$ cat config.mk
export PLATFORM = asap7
export DESIGN_NAME = alu_ctrl_exec
export DESIGN_NICKNAME = d
export VERILOG_FILES = /design/src/rtl/alu_ctrl_exec.sv
export SDC_FILE = /design/constraint.sdc
export NUM_CORES = 1
export LEC_CHECK = 0
export BUFFER_PORTS_ARGS = -buffer_cell BUFx2_ASAP7_75t_R
export CORE_AREA = 1 1 19.7 19.9
export CORNER = WC
export DETAILED_ROUTE_END_ITERATION = 6
export DIE_AREA = 0 0 20.7 20.9
export GPL_TIMING_DRIVEN = 0
export HOLD_SLACK_MARGIN = 10.0
export PLACE_DENSITY_LB_ADDON = 0.1
export SLEW_MARGIN = 20
export SYNTH_ARGS = -nofsm -noshare
export SYNTH_HDL_FRONTEND = slang
export SYNTH_SLANG_ARGS = --single-unit
$ cat constraint.sdc
# times in ps, capacitances in fF
create_clock -name clk -period 1090 [get_ports clk]
set_clock_uncertainty 10 [all_clocks]
set_input_delay 109 -clock clk [delete_from_list [all_inputs] [get_ports clk]]
set_output_delay 109 -clock clk [all_outputs]
set_load 1 [all_outputs]
$ cat src/rtl/alu_ctrl_exec.sv
`default_nettype none
// +--------------------------------------------------------------------------+
// | Module   : alu_ctrl_exec                                                 |
// | Purpose  : Decode/execute slice of the 16-bit five-stage pipeline.       |
// |            Decodes one instruction per cycle into control bits, runs     |
// |            the byte-lane ALU, forms the next PC, and registers all       |
// |            outputs once.                                                 |
// | Ports    : clk, rst_n (async, active-low)                                |
// |            instr[15:0]  opcode/cond/lane/rd/rs1/rs2-imm3-offset/imm8     |
// |            pc[7:0], op_a[15:0], op_b[15:0]                               |
// |            next_pc[7:0], result[15:0], flag, regwr[1:0], memwr,          |
// |            wrbk_sel, dir_val[1:0], jmp, eop                              |
// | Options  : define MUL_EN to build the opcode-9 multiplier; otherwise     |
// |            opcode 9 decodes as NOP and no multiplier exists.             |
// | Revision : 1.0  initial release                                          |
// +--------------------------------------------------------------------------+
module alu_ctrl_exec (
  input  logic        clk,
  input  logic        rst_n,
  input  logic [15:0] instr,
  input  logic [7:0]  pc,
  input  logic [15:0] op_a,
  input  logic [15:0] op_b,
  output logic [7:0]  next_pc,
  output logic [15:0] result,
  output logic        flag,
  output logic [1:0]  regwr,
  output logic        memwr,
  output logic        wrbk_sel,
  output logic [1:0]  dir_val,
  output logic        jmp,
  output logic        eop
);

  localparam logic [3:0] c_OP_NOP   = 4'h0;
  localparam logic [3:0] c_OP_ADD   = 4'h1;
  localparam logic [3:0] c_OP_SUB   = 4'h2;
  localparam logic [3:0] c_OP_AND   = 4'h3;
  localparam logic [3:0] c_OP_OR    = 4'h4;
  localparam logic [3:0] c_OP_XOR   = 4'h5;
  localparam logic [3:0] c_OP_NOT   = 4'h6;
  localparam logic [3:0] c_OP_SHL   = 4'h7;
  localparam logic [3:0] c_OP_SHR   = 4'h8;
  localparam logic [3:0] c_OP_MUL   = 4'h9;
  localparam logic [3:0] c_OP_LDI   = 4'hA;
  localparam logic [3:0] c_OP_LOAD  = 4'hB;
  localparam logic [3:0] c_OP_STORE = 4'hC;
  localparam logic [3:0] c_OP_ADDI  = 4'hD;
  localparam logic [3:0] c_OP_JMP   = 4'hE;
  localparam logic [3:0] c_OP_EOP   = 4'hF;

  localparam logic [1:0] c_LANE_NONE = 2'b00;
  localparam logic [1:0] c_LANE_LO   = 2'b01;
  localparam logic [1:0] c_LANE_HI   = 2'b10;

  // Instruction fields
  logic [3:0] w_op;
  logic       w_cond;
  logic [1:0] w_lane;
  logic [2:0] w_imm3;
  logic [7:0] w_imm8;
  logic       w_unused;

  assign w_op     = instr[15:12];
  assign w_cond   = instr[11];
  assign w_lane   = instr[10:9];
  assign w_imm3   = instr[2:0];
  assign w_imm8   = instr[7:0];
  assign w_unused = instr[8];   // rd[2] is only consumed by the register file

  // Registered outputs
  logic [7:0]  r_next_pc;
  logic [15:0] r_result;
  logic        r_flag;
  logic [1:0]  r_regwr;
  logic        r_memwr;
  logic        r_wrbk_sel;
  logic [1:0]  r_dir_val;
  logic        r_jmp;
  logic        r_eop;

  // Lane operands are right-justified and zero-extended, so a single
  // datapath serves both the 8-bit and 16-bit cases; the carry position
  // and the final mask are what differ.
  logic        w_is8;
  logic [15:0] w_a;
  logic [15:0] w_b;
  logic [15:0] w_badd;
  logic [15:0] w_mask;
  logic [16:0] w_sum;
  logic [15:0] w_diff;

  assign w_is8  = (w_lane != 2'b11);
  assign w_a    = (w_lane == c_LANE_HI) ? {8'h00, op_a[15:8]} :
                  (w_lane == c_LANE_LO) ? {8'h00, op_a[7:0]}  : op_a;
  assign w_b    = (w_lane == c_LANE_HI) ? {8'h00, op_b[15:8]} :
                  (w_lane == c_LANE_LO) ? {8'h00, op_b[7:0]}  : op_b;
  assign w_badd = (w_op == c_OP_ADDI) ? {13'h0000, w_imm3} : w_b;
  assign w_mask = w_is8 ? 16'h00FF : 16'hFFFF;
  assign w_sum  = {1'b0, w_a} + {1'b0, w_badd};
  assign w_diff = w_a - w_b;

  // ALU: raw lane result, carry/borrow, and which flag source applies
  logic [15:0] w_raw;
  logic        w_carry;
  logic        w_alu_op;     // opcode writes an ALU result
  logic        w_carry_op;   // flag is carry/borrow rather than zero
  logic [15:0] w_lres;
  logic [15:0] w_placed;

  always_comb begin
    w_raw      = 16'h0000;
    w_carry    = 1'b0;
    w_alu_op   = 1'b1;
    w_carry_op = 1'b0;
    case (w_op)
      c_OP_ADD, c_OP_ADDI: begin
        w_raw      = w_sum[15:0];
        w_carry    = w_is8 ? w_sum[8] : w_sum[16];
        w_carry_op = 1'b1;
      end
      c_OP_SUB: begin
        w_raw      = w_diff;
        w_carry    = (w_a < w_b);
        w_carry_op = 1'b1;
      end
      c_OP_AND: w_raw = w_a & w_b;
      c_OP_OR:  w_raw = w_a | w_b;
      c_OP_XOR: w_raw = w_a ^ w_b;
      c_OP_NOT: w_raw = ~w_a;
      // Counts past the lane width shift every lane bit out before masking
      c_OP_SHL: w_raw = w_a << w_b[3:0];
      c_OP_SHR: w_raw = w_a >> w_b[3:0];
`ifdef MUL_EN
      c_OP_MUL: w_raw = 16'(w_a[7:0]) * 16'(w_b[7:0]);
`endif
      default:  w_alu_op = 1'b0;
    endcase
  end

  assign w_lres   = w_raw & w_mask;
  assign w_placed = (w_lane == c_LANE_HI) ? {w_lres[7:0], 8'h00} : w_lres;

  // Decode and next-state selection
  logic [7:0]  w_next_pc;
  logic [15:0] w_result;
  logic        w_flag;
  logic [1:0]  w_regwr;
  logic        w_memwr;
  logic        w_wrbk_sel;
  logic [1:0]  w_dir_val;
  logic        w_jmp;
  logic        w_eop;
  logic        w_taken;

  // A conditional jump sees the flag as registered before this edge
  assign w_taken = ~w_cond | r_flag;

  always_comb begin
    w_next_pc  = pc + 8'd1;
    w_result   = 16'h0000;
    w_flag     = r_flag;
    w_regwr    = 2'b00;
    w_memwr    = 1'b0;
    w_wrbk_sel = 1'b0;
    w_dir_val  = 2'b00;
    w_jmp      = 1'b0;
    w_eop      = 1'b0;
    if (r_eop) begin
      // Halted: freeze PC, result and flag; no writes, no jumps
      w_next_pc = r_next_pc;
      w_result  = r_result;
      w_eop     = 1'b1;
    end else if (w_alu_op) begin
      if (w_op == c_OP_ADDI) begin
        w_dir_val = 2'b01;
      end
      if (w_lane != c_LANE_NONE) begin
        w_result = w_placed;
        w_regwr  = w_lane;
        w_flag   = w_carry_op ? w_carry : (w_placed == 16'h0000);
      end
    end else begin
      case (w_op)
        c_OP_LDI: begin
          w_dir_val = 2'b10;
          w_regwr   = w_lane;
          w_flag    = 1'b0;
          case (w_lane)
            c_LANE_NONE: w_result = 16'h0000;
            c_LANE_HI:   w_result = {w_imm8, 8'h00};
            default:     w_result = {8'h00, w_imm8};
          endcase
        end
        c_OP_LOAD: begin
          w_wrbk_sel = 1'b1;
          w_regwr    = w_lane;
        end
        c_OP_STORE: begin
          w_memwr  = 1'b1;
          w_result = op_a;
        end
        c_OP_JMP: begin
          w_jmp = w_taken;
          if (w_taken && (w_imm3 != 3'd0)) begin
            w_next_pc = pc + {5'd0, w_imm3};
          end
        end
        c_OP_EOP: begin
          // The halting instruction already holds the PC on itself
          w_eop     = 1'b1;
          w_next_pc = pc;
          w_result  = r_result;
        end
        default: ;  // NOP (and opcode 9 without the multiplier)
      endcase
    end
  end

  always_ff @(posedge clk or negedge rst_n) begin
    if (!rst_n) begin
      r_next_pc  <= 8'h00;
      r_result   <= 16'h0000;
      r_flag     <= 1'b0;
      r_regwr    <= 2'b00;
      r_memwr    <= 1'b0;
      r_wrbk_sel <= 1'b0;
      r_dir_val  <= 2'b00;
      r_jmp      <= 1'b0;
      r_eop      <= 1'b0;
    end else begin
      r_next_pc  <= w_next_pc;
      r_result   <= w_result;
      r_flag     <= w_flag;
      r_regwr    <= w_regwr;
      r_memwr    <= w_memwr;
      r_wrbk_sel <= w_wrbk_sel;
      r_dir_val  <= w_dir_val;
      r_jmp      <= w_jmp;
      r_eop      <= w_eop;
    end
  end

  assign next_pc  = r_next_pc;
  assign result   = r_result;
  assign flag     = r_flag;
  assign regwr    = r_regwr;
  assign memwr    = r_memwr;
  assign wrbk_sel = r_wrbk_sel;
  assign dir_val  = r_dir_val;
  assign jmp      = r_jmp;
  assign eop      = r_eop;

endmodule
`default_nettype wire

# == Word level (Yosys, flattened, before mapping) ==
# Index checks and enable logic that the tools add are counted.
# Widths: inputs -> output; s select.
# totals
reg_bits,33
in_bits,58
output_inout_bits,33
wordCells,98
# op_classes
add_sub_neg,4
n_lt_le_gt_ge,1
n_eq_ne,19
shift,2
mux,43
n_bitwise,8
reduce_logical,12
# ops
op,count
$mux 16,9
$pmux 16 s8,1
$pmux 16 s3,1
$and 16x16->16,2
$pmux 16 s2,1
$eq 4x4->1 const B,7
$mux 1,20
$add 16x16->17,1
$eq 4x3->1 const B,4
$logic_not 16->1,1
$lt 16x16->1,1
$mux 8,2
$not 16->16,1
$or 16x16->16,1
$pmux 8 s2,1
$shl 16x4->16,1
$shr 16x4->16,1
$sub 16x16->16,1
$xor 16x16->16,1
$mux 2,7
$reduce_or 9->1,1
$add 8x1->8 const B,1
$add 8x3->8,1
$eq 4x2->1 const B,2
other kinds (16),20

# == Depth between registers and ports, before layout ==
# Gate-level depths: netlist (run 1).
# depth
depth_word,12
mapped_depth,18
depth_no_buf,15

# == Least setup slack after synthesis (run 1) ==
# OpenSTA, ideal clock, no wires.
# synth_timing
path_kind,input-to-reg
startpoint,in op_b[9]
endpoint,"reg r_flag, in the netlist flag"
arrival_ps,886.5
path_slack_ps,159.1
stages,18
path_buffers,3
cell_sequence,BUFx3 INVx1 OR3x1 AND2x4 INVx1 BUFx2 BUFx2 FAx1 AND3x1 OA31x2 AOI211x1 OA31x2 AND5x1 OA211x2 OA21x2 OA211x2 AND5x1 AO31x2
# synth_via
elab_chain_len,11
word_cells_on_any_way,20
cone_classes,2 x add/sub; 1 x order compare; 2 x shift; 10 x mux; 4 x bitwise; 1 x reduce/logical
# synth_lines
item,line,source
from (decl),23,"input logic [15:0] op_b,"
$mux 16,97,"(w_lane == c_LANE_LO) ? {8'h00, op_b[7:0]} : op_b;"
$mux 16 (*),96,"assign w_b = (w_lane == c_LANE_HI) ? {8'h00, op_b[15:8]} :"
$mux 16,98,"assign w_badd = (w_op == c_OP_ADDI) ? {13'h0000, w_imm3} : w_b;"
$add 16x16->17,100,"assign w_sum = {1'b0, w_a} + {1'b0, w_badd};"
$pmux 16 s8,116,case (w_op)
$and 16x16->16,141,assign w_lres = w_raw & w_mask;
$mux 16,142,"assign w_placed = (w_lane == c_LANE_HI) ? {w_lres[7:0], 8'h00} : w_lres;"
$logic_not 16->1,181,w_flag = w_carry_op ? w_carry : (w_placed == 16'h0000);
$mux 1 (*),181,
$mux 1 (*),178,if (w_lane != c_LANE_NONE) begin
$mux 1 (*),174,end else if (w_alu_op) begin
to (signal assigned),234,r_flag <= w_flag;
to (decl),74,logic r_flag;
# Mark *: on every way between the ends. The rest lies on a longest branch, timed or not. The select of a mux whose other input is x is not followed.
# A chain may end at the register's enable or synchronous reset.

# == Final worst setup path (run 1) ==
# Same ends and word-level chain as after synthesis.

==> impl_metrics.ini, run 1 <==
[yosys]
synth_top_area_frac = 0.104
syn_area_um2 = 120
synth_ff_type = DFFASRHQNx1
synth-seq-cells = 33
async_flop_share = 1.00
synthDistinctLibCells = 50
synth_cells = 1087
synth_top_area_cell = DFFASRHQNx1
yosys-top-cells-area = DFFASRHQNx1 10%, AO21x1 8.2%, AND2x2 8.1%
avgSynthCellArea_um2 = 0.111
ys_seq_area_frac = 0.104
ys.warnings.count = 1

[clock_tree]
cts_resized = 0
cts_hold_repair.buffers = 0
cts_setup_buffers = 0
htreeDepth = 2
clk_latency_ps = 79
cts_root_buf = BUFx4
cts_sinks = 33
cts_made_buffers = 5
clockBufferDepth = 2
cts_tree = done
clkTransAtPathRegs_ps = 30

[setup_path]
r2r_cells = 8
slowest_stage = BUFx2
r2r_end = next_pc[4]$_DFFE_PN0N_
rrSetupSlack_ps = 579
worst_r2r_startpoint = flag$_DFFE_PN0P_
path_class = input pin to flop
crit_path_end_kind = flop
cp_data_arrival_time_ps = 1030
start_kind = input pin
critical-path-max-stage-delay_ps = 71
cp_max_fo = 10
crit_path_cell_trace = BUFx3 -> INVx1 -> OR3x1 -> AND2x4 -> INVx1 -> BUFx2 -> BUFx2 -> FAx1 -> AND3x1 -> OA31x2 -> AOI211x1 -> OA31x2 -> AND5x1 -> OA211x2 -> OA21x2 -> OA211x2 -> AND5x1 -> AO31x2
required_ps = 1130

[routing]
wirelength_mm = 4.85
drtIter0Drc = 480
ant_nets = 0
vias = 12200
drc = 0
viasPerCell = 9.06
dr.pass1.iters = 4
routedWlPerCell_um = 3.61

[cells_and_area]
final_layout_size_suffix_gt1_frac = 0.450
instances_no_fill = 1343
final_util = 0.381
nets = 1267
diodes = 0
final_cell_mix = 152 x BUFx2, 113 x AO21x1, 112 x AND2x2
final_common_cell = BUFx2
design_area_um2 = 132
syn2layout_area_growth_pct = 9.92

[sta]
maxSlewViolCount = 0
finalCritPeriodShare = 0.908
tightestPinTransition_ps = 217
hold_viol = 0
rsz0062_at_grt = false
final.setup.tns_ps = 0
timing.final.crit_period_ps = 990
max_freq_mhz = 1010
max-slew-margin-rel = 0.320
finalSetupViolCount = 0

[placed_design]
placed_area_um2 = 131
numPortBuffers = 79
detailed_place_hpwl_mm = 3.97
dp.cells = 1336
finalWeightedCongestion = 0.637

[floorplan]
coreArea_um2 = 347
dieArea_um2 = 433
initial_core_util = 0.347
die_h_um = 20.9
io_pins = 91
fp-row-count = 69
die_x_um = 20.7

[grt]
grt_remaining_overflow = 0
grt_pass1_wl_mm = 6.70
grt_max_degree = 34
grt_pass1_vias = 10000
grtUsageTotal = 0.130

[run_status]
status = complete, no violations

[power_and_ir_drop]
max-vdd-ir-drop_mv = 0.304
clock_power_share = 0.123
p_leak_uw = 1.52
p_per_area_mw_per_mm2 = 1130
p_switching_uw = 70.5
pwr-share-seq = 0.112
swShare = 0.473
comb_power_share = 0.764
p_int_uw = 77.1

[worst_hold_path]
hold_class = input pin to async pin

[flow_run]
max_cap_viol_count = 0
## routing by layer
layer  share of wire  track usage  wire [um]  vias to the layer above
M6                 0            0          0                        0
M7                 0            0          0                        -
M1                 -            -          -                     4224
M4              0.12       0.0345        581                      109
M3              0.48        0.267       2310                     1135
M5             0.033       0.0278        161                        0
M2              0.37        0.300       1800                     6702
## worst max path at each step
| stage | slack (ps) | start | cells after the start | to |
|---|---|---|---|---|
| after floorplan | 159 | op_b[9] | 18 | flag$_DFFE_PN0P_ |
| after global placement | 36 | op_b[9] | 18 | flag$_DFFE_PN0P_ |
| after detailed placement | 33 | op_b[9] | 18 | flag$_DFFE_PN0P_ |
| after CTS | 122 | op_b[9] | 18 | flag$_DFFE_PN0P_ |
| after global routing | 97 | op_b[9] | 18 | flag$_DFFE_PN0P_ |
| final | 100 | op_b[9] | 18 | flag$_DFFE_PN0P_ |
## metrics by stage
stage | hold WS [ps] | power, uW | worst slack, ps
after floorplan | 70.7 | 106 | 159
after global placement | 74.0 | 129 | 36.0
after detailed placement | 74.9 | 129 | 33.3
after CTS | 57.8 | 147 | 122
after global routing | 59.1 | 153 | 97.2
final | 55.5 | 149 | 99.9
## final cells by class
cell class | count | area (um^2)
timing repair buffer | 79 | 5.76
multi-input combinational | 886 | 96.8
tie | 33 | 1.44
fill | 1919 | 215
buffer | 90 | 7.41
clock buffer | 7 | 0.758
sequential | 33 | 12.5
inverter | 77 | 3.51
tap | 138 | 4.02
## synth_stat cells, drive strengths merged (3+ instances only)
cell type  number
NOR2           45
AO21          113
OA31           11
XNOR2          26
AND4           30
XOR2           27
OA33            3
AO222           6
OA211          47
OAI21          19
AO32           26
OR5             3
OR3            39
AND3           80
AOI21          20
OR4            23
FA              4
AO211           7
AO31            4
AO221          38
AND2          113
AO22            7
AOI221          5
DFFASRHQN      33
MAJ            14
INV            77
BUF            90
AOI211          4
OA22            9
NAND2          52
OR2            21
AND5            5
OA21           68
NOR3            5
AOI22           6
## worst max-delay path: cells and delay by family
kind | cells | cell delay [ps]
AOI/OAI and AO/OA | 7 | 321
adders and majority gates | 1 | 60
buffers and inverters | 5 | 248
and+or+nand+nor | 5 | 281
## state kept, by name, summed over array words and instances (netlist names)
register and cells:
wrbk_sel 1, result 16, next_pc 8, eop 1, regwr 2, dir_val 2
memwr 1, flag 1, jmp 1
## cells by family (layout without fill, tap and decap cells)
kind of cell,after synthesis,after routing,share of synthesized area
other,1,33,0.000364
AOI/OAI and AO/OA,397,397,0.394
xor gates and xnor gates,53,53,0.0706
DFF,33,33,0.104
adders and majority gates,18,18,0.0221
and+or+nand+nor,418,418,0.318
buffers and inverters,167,253,0.0908
## power groups by stage
stage               Clock (uW)  Sequential [uW]  Combinational [uW]
floorplan                    0             17.2                89.0
finish                    18.4             16.7                 114
CTS                       18.7             16.7                 112
global route              19.6             16.7                 117
global placement             0             17.2                 112
detailed placement           0             17.2                 112
Note: power is estimated with default switching activity, not from simulation.
==> run 2: changes to the inputs <==
Settings changed: CORE_AREA 1 1 19.7 19.9 to 1 1 20.7 18.9, DIE_AREA 0 0 20.7 20.9 to 0 0 21.7 19.9.
==> run 2 against run 1 <==
Register-to-register slack got worse by 3 ps. Core utilization fell by 0.38 points. Hold slack improved by 0.10 ps. Via count fell by 0.31%. Count of clock-buffer cells in the layout did not move. Die area fell by 0.18%. Clock power rose by 5%. Highest routed layer unchanged. Critical endpoint unchanged. Non-clock buffer count did not move. Cell area barely moved. Global-route usage rose by 0.23 points.
==> impl_metrics.ini, run 2 (synthesis gave the netlist of run 1 again) <==
[cells_and_area]
diodes = 0
largest_reg_flops = 16
syn2layout_area_growth_pct = 9.84
final_common_cell = BUFx2
design_area_um2 = 132
final_layout_size_suffix_gt1_frac = 0.450
final_cell_mix = 152 x BUFx2, 113 x AO21x1, 112 x AND2x2
final_util = 0.377
nets = 1267

[floorplan]
die_x_um = 21.7
die_h_um = 19.9
initial_core_util = 0.343
io_pins = 91
coreArea_um2 = 350
dieArea_um2 = 432
fp-row-count = 66

[clock_tree]
cts_sinks = 33
cts_made_buffers = 5
clockBufferDepth = 2
htreeDepth = 2
clk_latency_ps = 79
cts_tree = done
clkTransAtPathRegs_ps = 31
cts_hold_repair.buffers = 0
cts_setup_buffers = 0
cts_root_buf = BUFx4
cts_resized = 0

[grt]
grt_max_degree = 34
grt_busiest_layer = M2
grt_pass1_vias = 10100
grt_remaining_overflow = 0
grtUsagem2 = 0.315
grt_pass1_wl_mm = 6.78
grt_util_m3 = 0.258
use_m4 = 0.0409
grtUsageTotal = 0.132

[setup_path]
cp_data_arrival_time_ps = 1037
cp_top_family = compound AO/OA/AOI/OAI gates
cp_max_fo = 10
crit_path_end_kind = flop
crit_path_cell_trace = BUFx3 -> INVx1 -> OR3x1 -> AND2x4 -> INVx1 -> BUFx2 -> BUFx2 -> FAx1 -> AND3x1 -> OA31x2 -> AOI211x1 -> OA31x2 -> AND5x1 -> OA211x2 -> OA21x2 -> OA211x2 -> AND5x1 -> AO31x2
slowest_stage = BUFx2
critical-path-max-stage-delay_ps = 72
start_kind = input pin
required_ps = 1130
critPathBufInv = 5
path_class = input pin to flop

[sta]
maxSlewViolCount = 0
finalSetupViolCount = 0
timing.final.crit_period_ps = 996
final.setup.tns_ps = 0
finalCritPeriodShare = 0.914
hold_viol = 0
max_freq_mhz = 1000
tightestPinTransition_ps = 215
max-slew-margin-rel = 0.327
rsz0062_at_grt = false

[placed_design]
numPortBuffers = 79
placed_area_um2 = 131
detailed_place_hpwl_mm = 3.96
finalWeightedCongestion = 0.665

[routing]
drc = 0
wirelength_mm = 4.94
vias = 12100
ant_nets = 0
drtIter0Drc = 377
dr.pass1.iters = 4
routedWlPerCell_um = 3.69
viasPerCell = 9.07

[worst_hold_path]
hold_class = input pin to async pin

[run_status]
status = complete, no violations

[flow_run]
max_cap_viol_count = 0

[power_and_ir_drop]
p_leak_uw = 1.53
max-vdd-ir-drop_mv = 0.454
totalPowerFinal_uw = 150
p_per_area_mw_per_mm2 = 1140
[run 2: layout make-up]
type | instances | area (um^2)
flip-flops and latches | 33 | 12.5
clock buffers | 7 | 0.758
inverters | 77 | 3.51
repair buffers | 79 | 5.76
clock inverters | 1 | 0.0729
tie cells | 33 | 1.44
multi-input cells | 886 | 96.8
well taps | 132 | 3.85
fillers | 1936 | 218
plain buffers | 90 | 7.41
[run 2: path summary, 6_finish.rpt]
check	from	endpoint	slack [ps]	depth (start not counted)
worst max-delay path	op_b[9]	flag$_DFFE_PN0P_	94	18
worst min-delay path	rst_n	result[7]$_DFFE_PN0P_	56	1
worst max register to register	flag$_DFFE_PN0P_	next_pc[4]$_DFFE_PN0N_	575	8
worst min register to register	result[13]$_DFFE_PN0P_	result[13]$_DFFE_PN0P_	75	1
max in group asynchronous	rst_n	next_pc[0]$_DFFE_PN0N_	966	1
min in group clk	instr[11]	jmp$_DFF_PN0_	68	3
[run 2: report_power, final]
group | leakage (uW) | internal [uW] | total [uW] | switching [uW]
sequential | 0.0668 | 16.7 | 16.7 | 0
combinational | 1.44 | 50.9 | 114 | 62.2
clock | 0.0136 | 9.86 | 19.3 | 9.40
total | 1.53 | 77.4 | 150 | 71.6
[run 2: per-layer routing]
metal	share of wire	routed length (um)
M7	0	0
M6	0	0
M5	0.032	157
M4	0.13	624
M3	0.46	2250
M2	0.39	1910
[run 2: through the flow]
step / instances / setup slack [ps] / hold WS (ps)
2_1_floorplan: 1119 / 159 / 70.7
3_3_place_gp: 1330 / 16.9 / 75.4
3_5_place_dp: 1330 / 19.7 / 76.1
4_1_cts: 1338 / 104 / 58.4
5_1_grt: 1338 / 81.1 / 59.8
6_report: 1338 / 93.8 / 55.6
==> run 3: changes to the inputs <==
Settings changed: CORE_AREA 1 1 20.7 18.9 to 1.5 1.5 21.2 19.4, DIE_AREA 0 0 21.7 19.9 to 0 0 22.7 20.9, HOLD_SLACK_MARGIN 10.0 to not set.
==> run 3 against run 2 <==
Highest routed layer is now M6. Clock power shrank 4%. Total power shrank 0.49%. Cell area is essentially flat. Largest power group unchanged.
==> impl_metrics.ini, run 3 (synthesis gave the netlist of run 1 again) <==
[run_status]
status = complete, no violations

[clock_tree]
htreeDepth = 2
clockBufferDepth = 2
cts_tree = done
cts_setup_buffers = 0
cts_resized = 0
cts_hold_repair.buffers = 0
clk_latency_ps = 78
cts_sinks = 33
clkTransAtPathRegs_ps = 30
cts_root_buf = BUFx4
cts_made_buffers = 5

[setup_path]
cp_max_fo = 10
crit_path_end_kind = flop
path_class = input pin to flop
slowest_stage = BUFx2
required_ps = 1130
crit_path_cell_trace = BUFx3 -> INVx1 -> OR3x1 -> AND2x4 -> INVx1 -> BUFx2 -> BUFx2 -> FAx1 -> AND3x1 -> OA31x2 -> AOI211x1 -> OA31x2 -> AND5x1 -> OA211x2 -> OA21x2 -> OA211x2 -> AND5x1 -> AO31x2
cp_data_arrival_time_ps = 1008
critical-path-max-stage-delay_ps = 69
start_kind = input pin

[cells_and_area]
largest_reg_flops = 16
diodes = 0
instances_no_fill = 1335
syn2layout_area_growth_pct = 9.73
design_area_um2 = 132
final_cell_mix = 152 x BUFx2, 113 x AO21x1, 112 x AND2x2
final_layout_size_suffix_gt1_frac = 0.450
final_common_cell = BUFx2
nets = 1267

[routing]
routed-wl-m3_mm = 2.19
ant_nets = 0
wl_m2_mm = 1.87
wirelength_mm = 4.91
dr.pass1.iters = 5
m4_length_um = 710
vias = 12300
routedWlPerCell_um = 3.68
drc = 0
drtIter0Drc = 366
viasPerCell = 9.21

[sta]
finalSetupViolCount = 0
timing.final.crit_period_ps = 968
hold_ws_ps = 59.4
worst_slack_ps = 122
maxSlewViolCount = 0
max-slew-margin-rel = 0.299
rsz0062_at_grt = false
max_freq_mhz = 1030
final.setup.tns_ps = 0
hold_viol = 0
tightestPinTransition_ps = 224
finalCritPeriodShare = 0.888

[grt]
grtUsageTotal = 0.119
grt_pass1_wl_mm = 6.78
grt_pass1_vias = 10200
grt_remaining_overflow = 0
grt_max_degree = 34

[placed_design]
finalWeightedCongestion = 0.667
dp.cells = 1328
post-place-ws_ps = 48.4
placed_area_um2 = 131
numPortBuffers = 79
detailed_place_hpwl_mm = 3.99

[power_and_ir_drop]
p_int_uw = 77.1
p_switching_uw = 71.1
p_per_area_mw_per_mm2 = 1130
p_leak_uw = 1.52
clock_power_share = 0.124
comb_power_share = 0.765
max-vdd-ir-drop_mv = 0.482
pwr-share-seq = 0.112
swShare = 0.475

[floorplan]
initial_core_util = 0.349
fp-row-count = 65
die_h_um = 20.9
io_pins = 91
coreArea_um2 = 345
dieArea_um2 = 474
die_x_um = 22.7

[flow_run]
max_cap_viol_count = 0

[worst_hold_path]
hold_class = input pin to async pin
==> run 3: cell count changes in the layout (fill, tap and decap cells not counted) <==
cell   before  now
INVx3       2    1
==> run 3: final cells by class <==
cell class              instances  area [um^2]
plain buffers                  90         7.41
clock buffers                   7        0.758
fillers                      1873          213
inverters                      77         3.51
multi-input cells             886         96.8
flip-flops and latches         33         12.5
well taps                     130         3.79
tie cells                      33         1.44
repair buffers                 79         5.76
==> run 3: path summary, 6_finish.rpt <==
path                                        start                     end  slack, ps  cells past startpoint
setup / recovery                          op_b[9]        flag$_DFFE_PN0P_        122                     18
min in group clk                        instr[11]           jmp$_DFF_PN0_         69                      3
setup reg to reg                 flag$_DFFE_PN0P_  next_pc[4]$_DFFE_PN0N_        577                      8
hold reg to reg            result[10]$_DFFE_PN0P_  result[10]$_DFFE_PN0P_         75                      1
hold / removal                              rst_n  result[10]$_DFFE_PN0P_         59                      1
max in group asynchronous                   rst_n  next_pc[5]$_DFFE_PN0N_        960                      1
==> run 3: power by group through the flow <==
| stage | Sequential [uW] | Combinational (uW) | Clock (uW) |
|---|---|---|---|
| after floorplan | 17.2 | 89.0 | 0 |
| after global placement | 17.2 | 112 | 0 |
| after detailed placement | 17.2 | 112 | 0 |
| after CTS | 16.7 | 112 | 18.9 |
| after global routing | 16.7 | 117 | 19.5 |
| final | 16.7 | 115 | 18.5 |
==> run 3: per-layer routing <==
| metal | vias up | share of wire | track usage |
|---|---|---|---|
| M7 | - | 0 | 0 |
| M6 | 0 | 0.00081 | 0 |
| M5 | 4 | 0.027 | 0.0233 |
| M4 | 123 | 0.14 | 0.0463 |
| M3 | 1126 | 0.45 | 0.225 |
| M2 | 6813 | 0.38 | 0.286 |
| M1 | 4224 | - | - |
==> run 3: worst max-delay path: cells and delay by family <==
family                   cells  cell delay, ps
buffers and inverters        5             235
adder cells (fa/ha/maj)      1              62
AND/OR/NAND/NOR              5             277
AO/OA/AOI/OAI                7             318
==> run 3: per-stage QoR <==
step	power, uW	utilization
4_1_cts	148	0.383
5_1_grt	153	0.383
3_5_place_dp	129	0.381
3_3_place_gp	129	0.381
6_report	150	0.383
2_1_floorplan	106	-
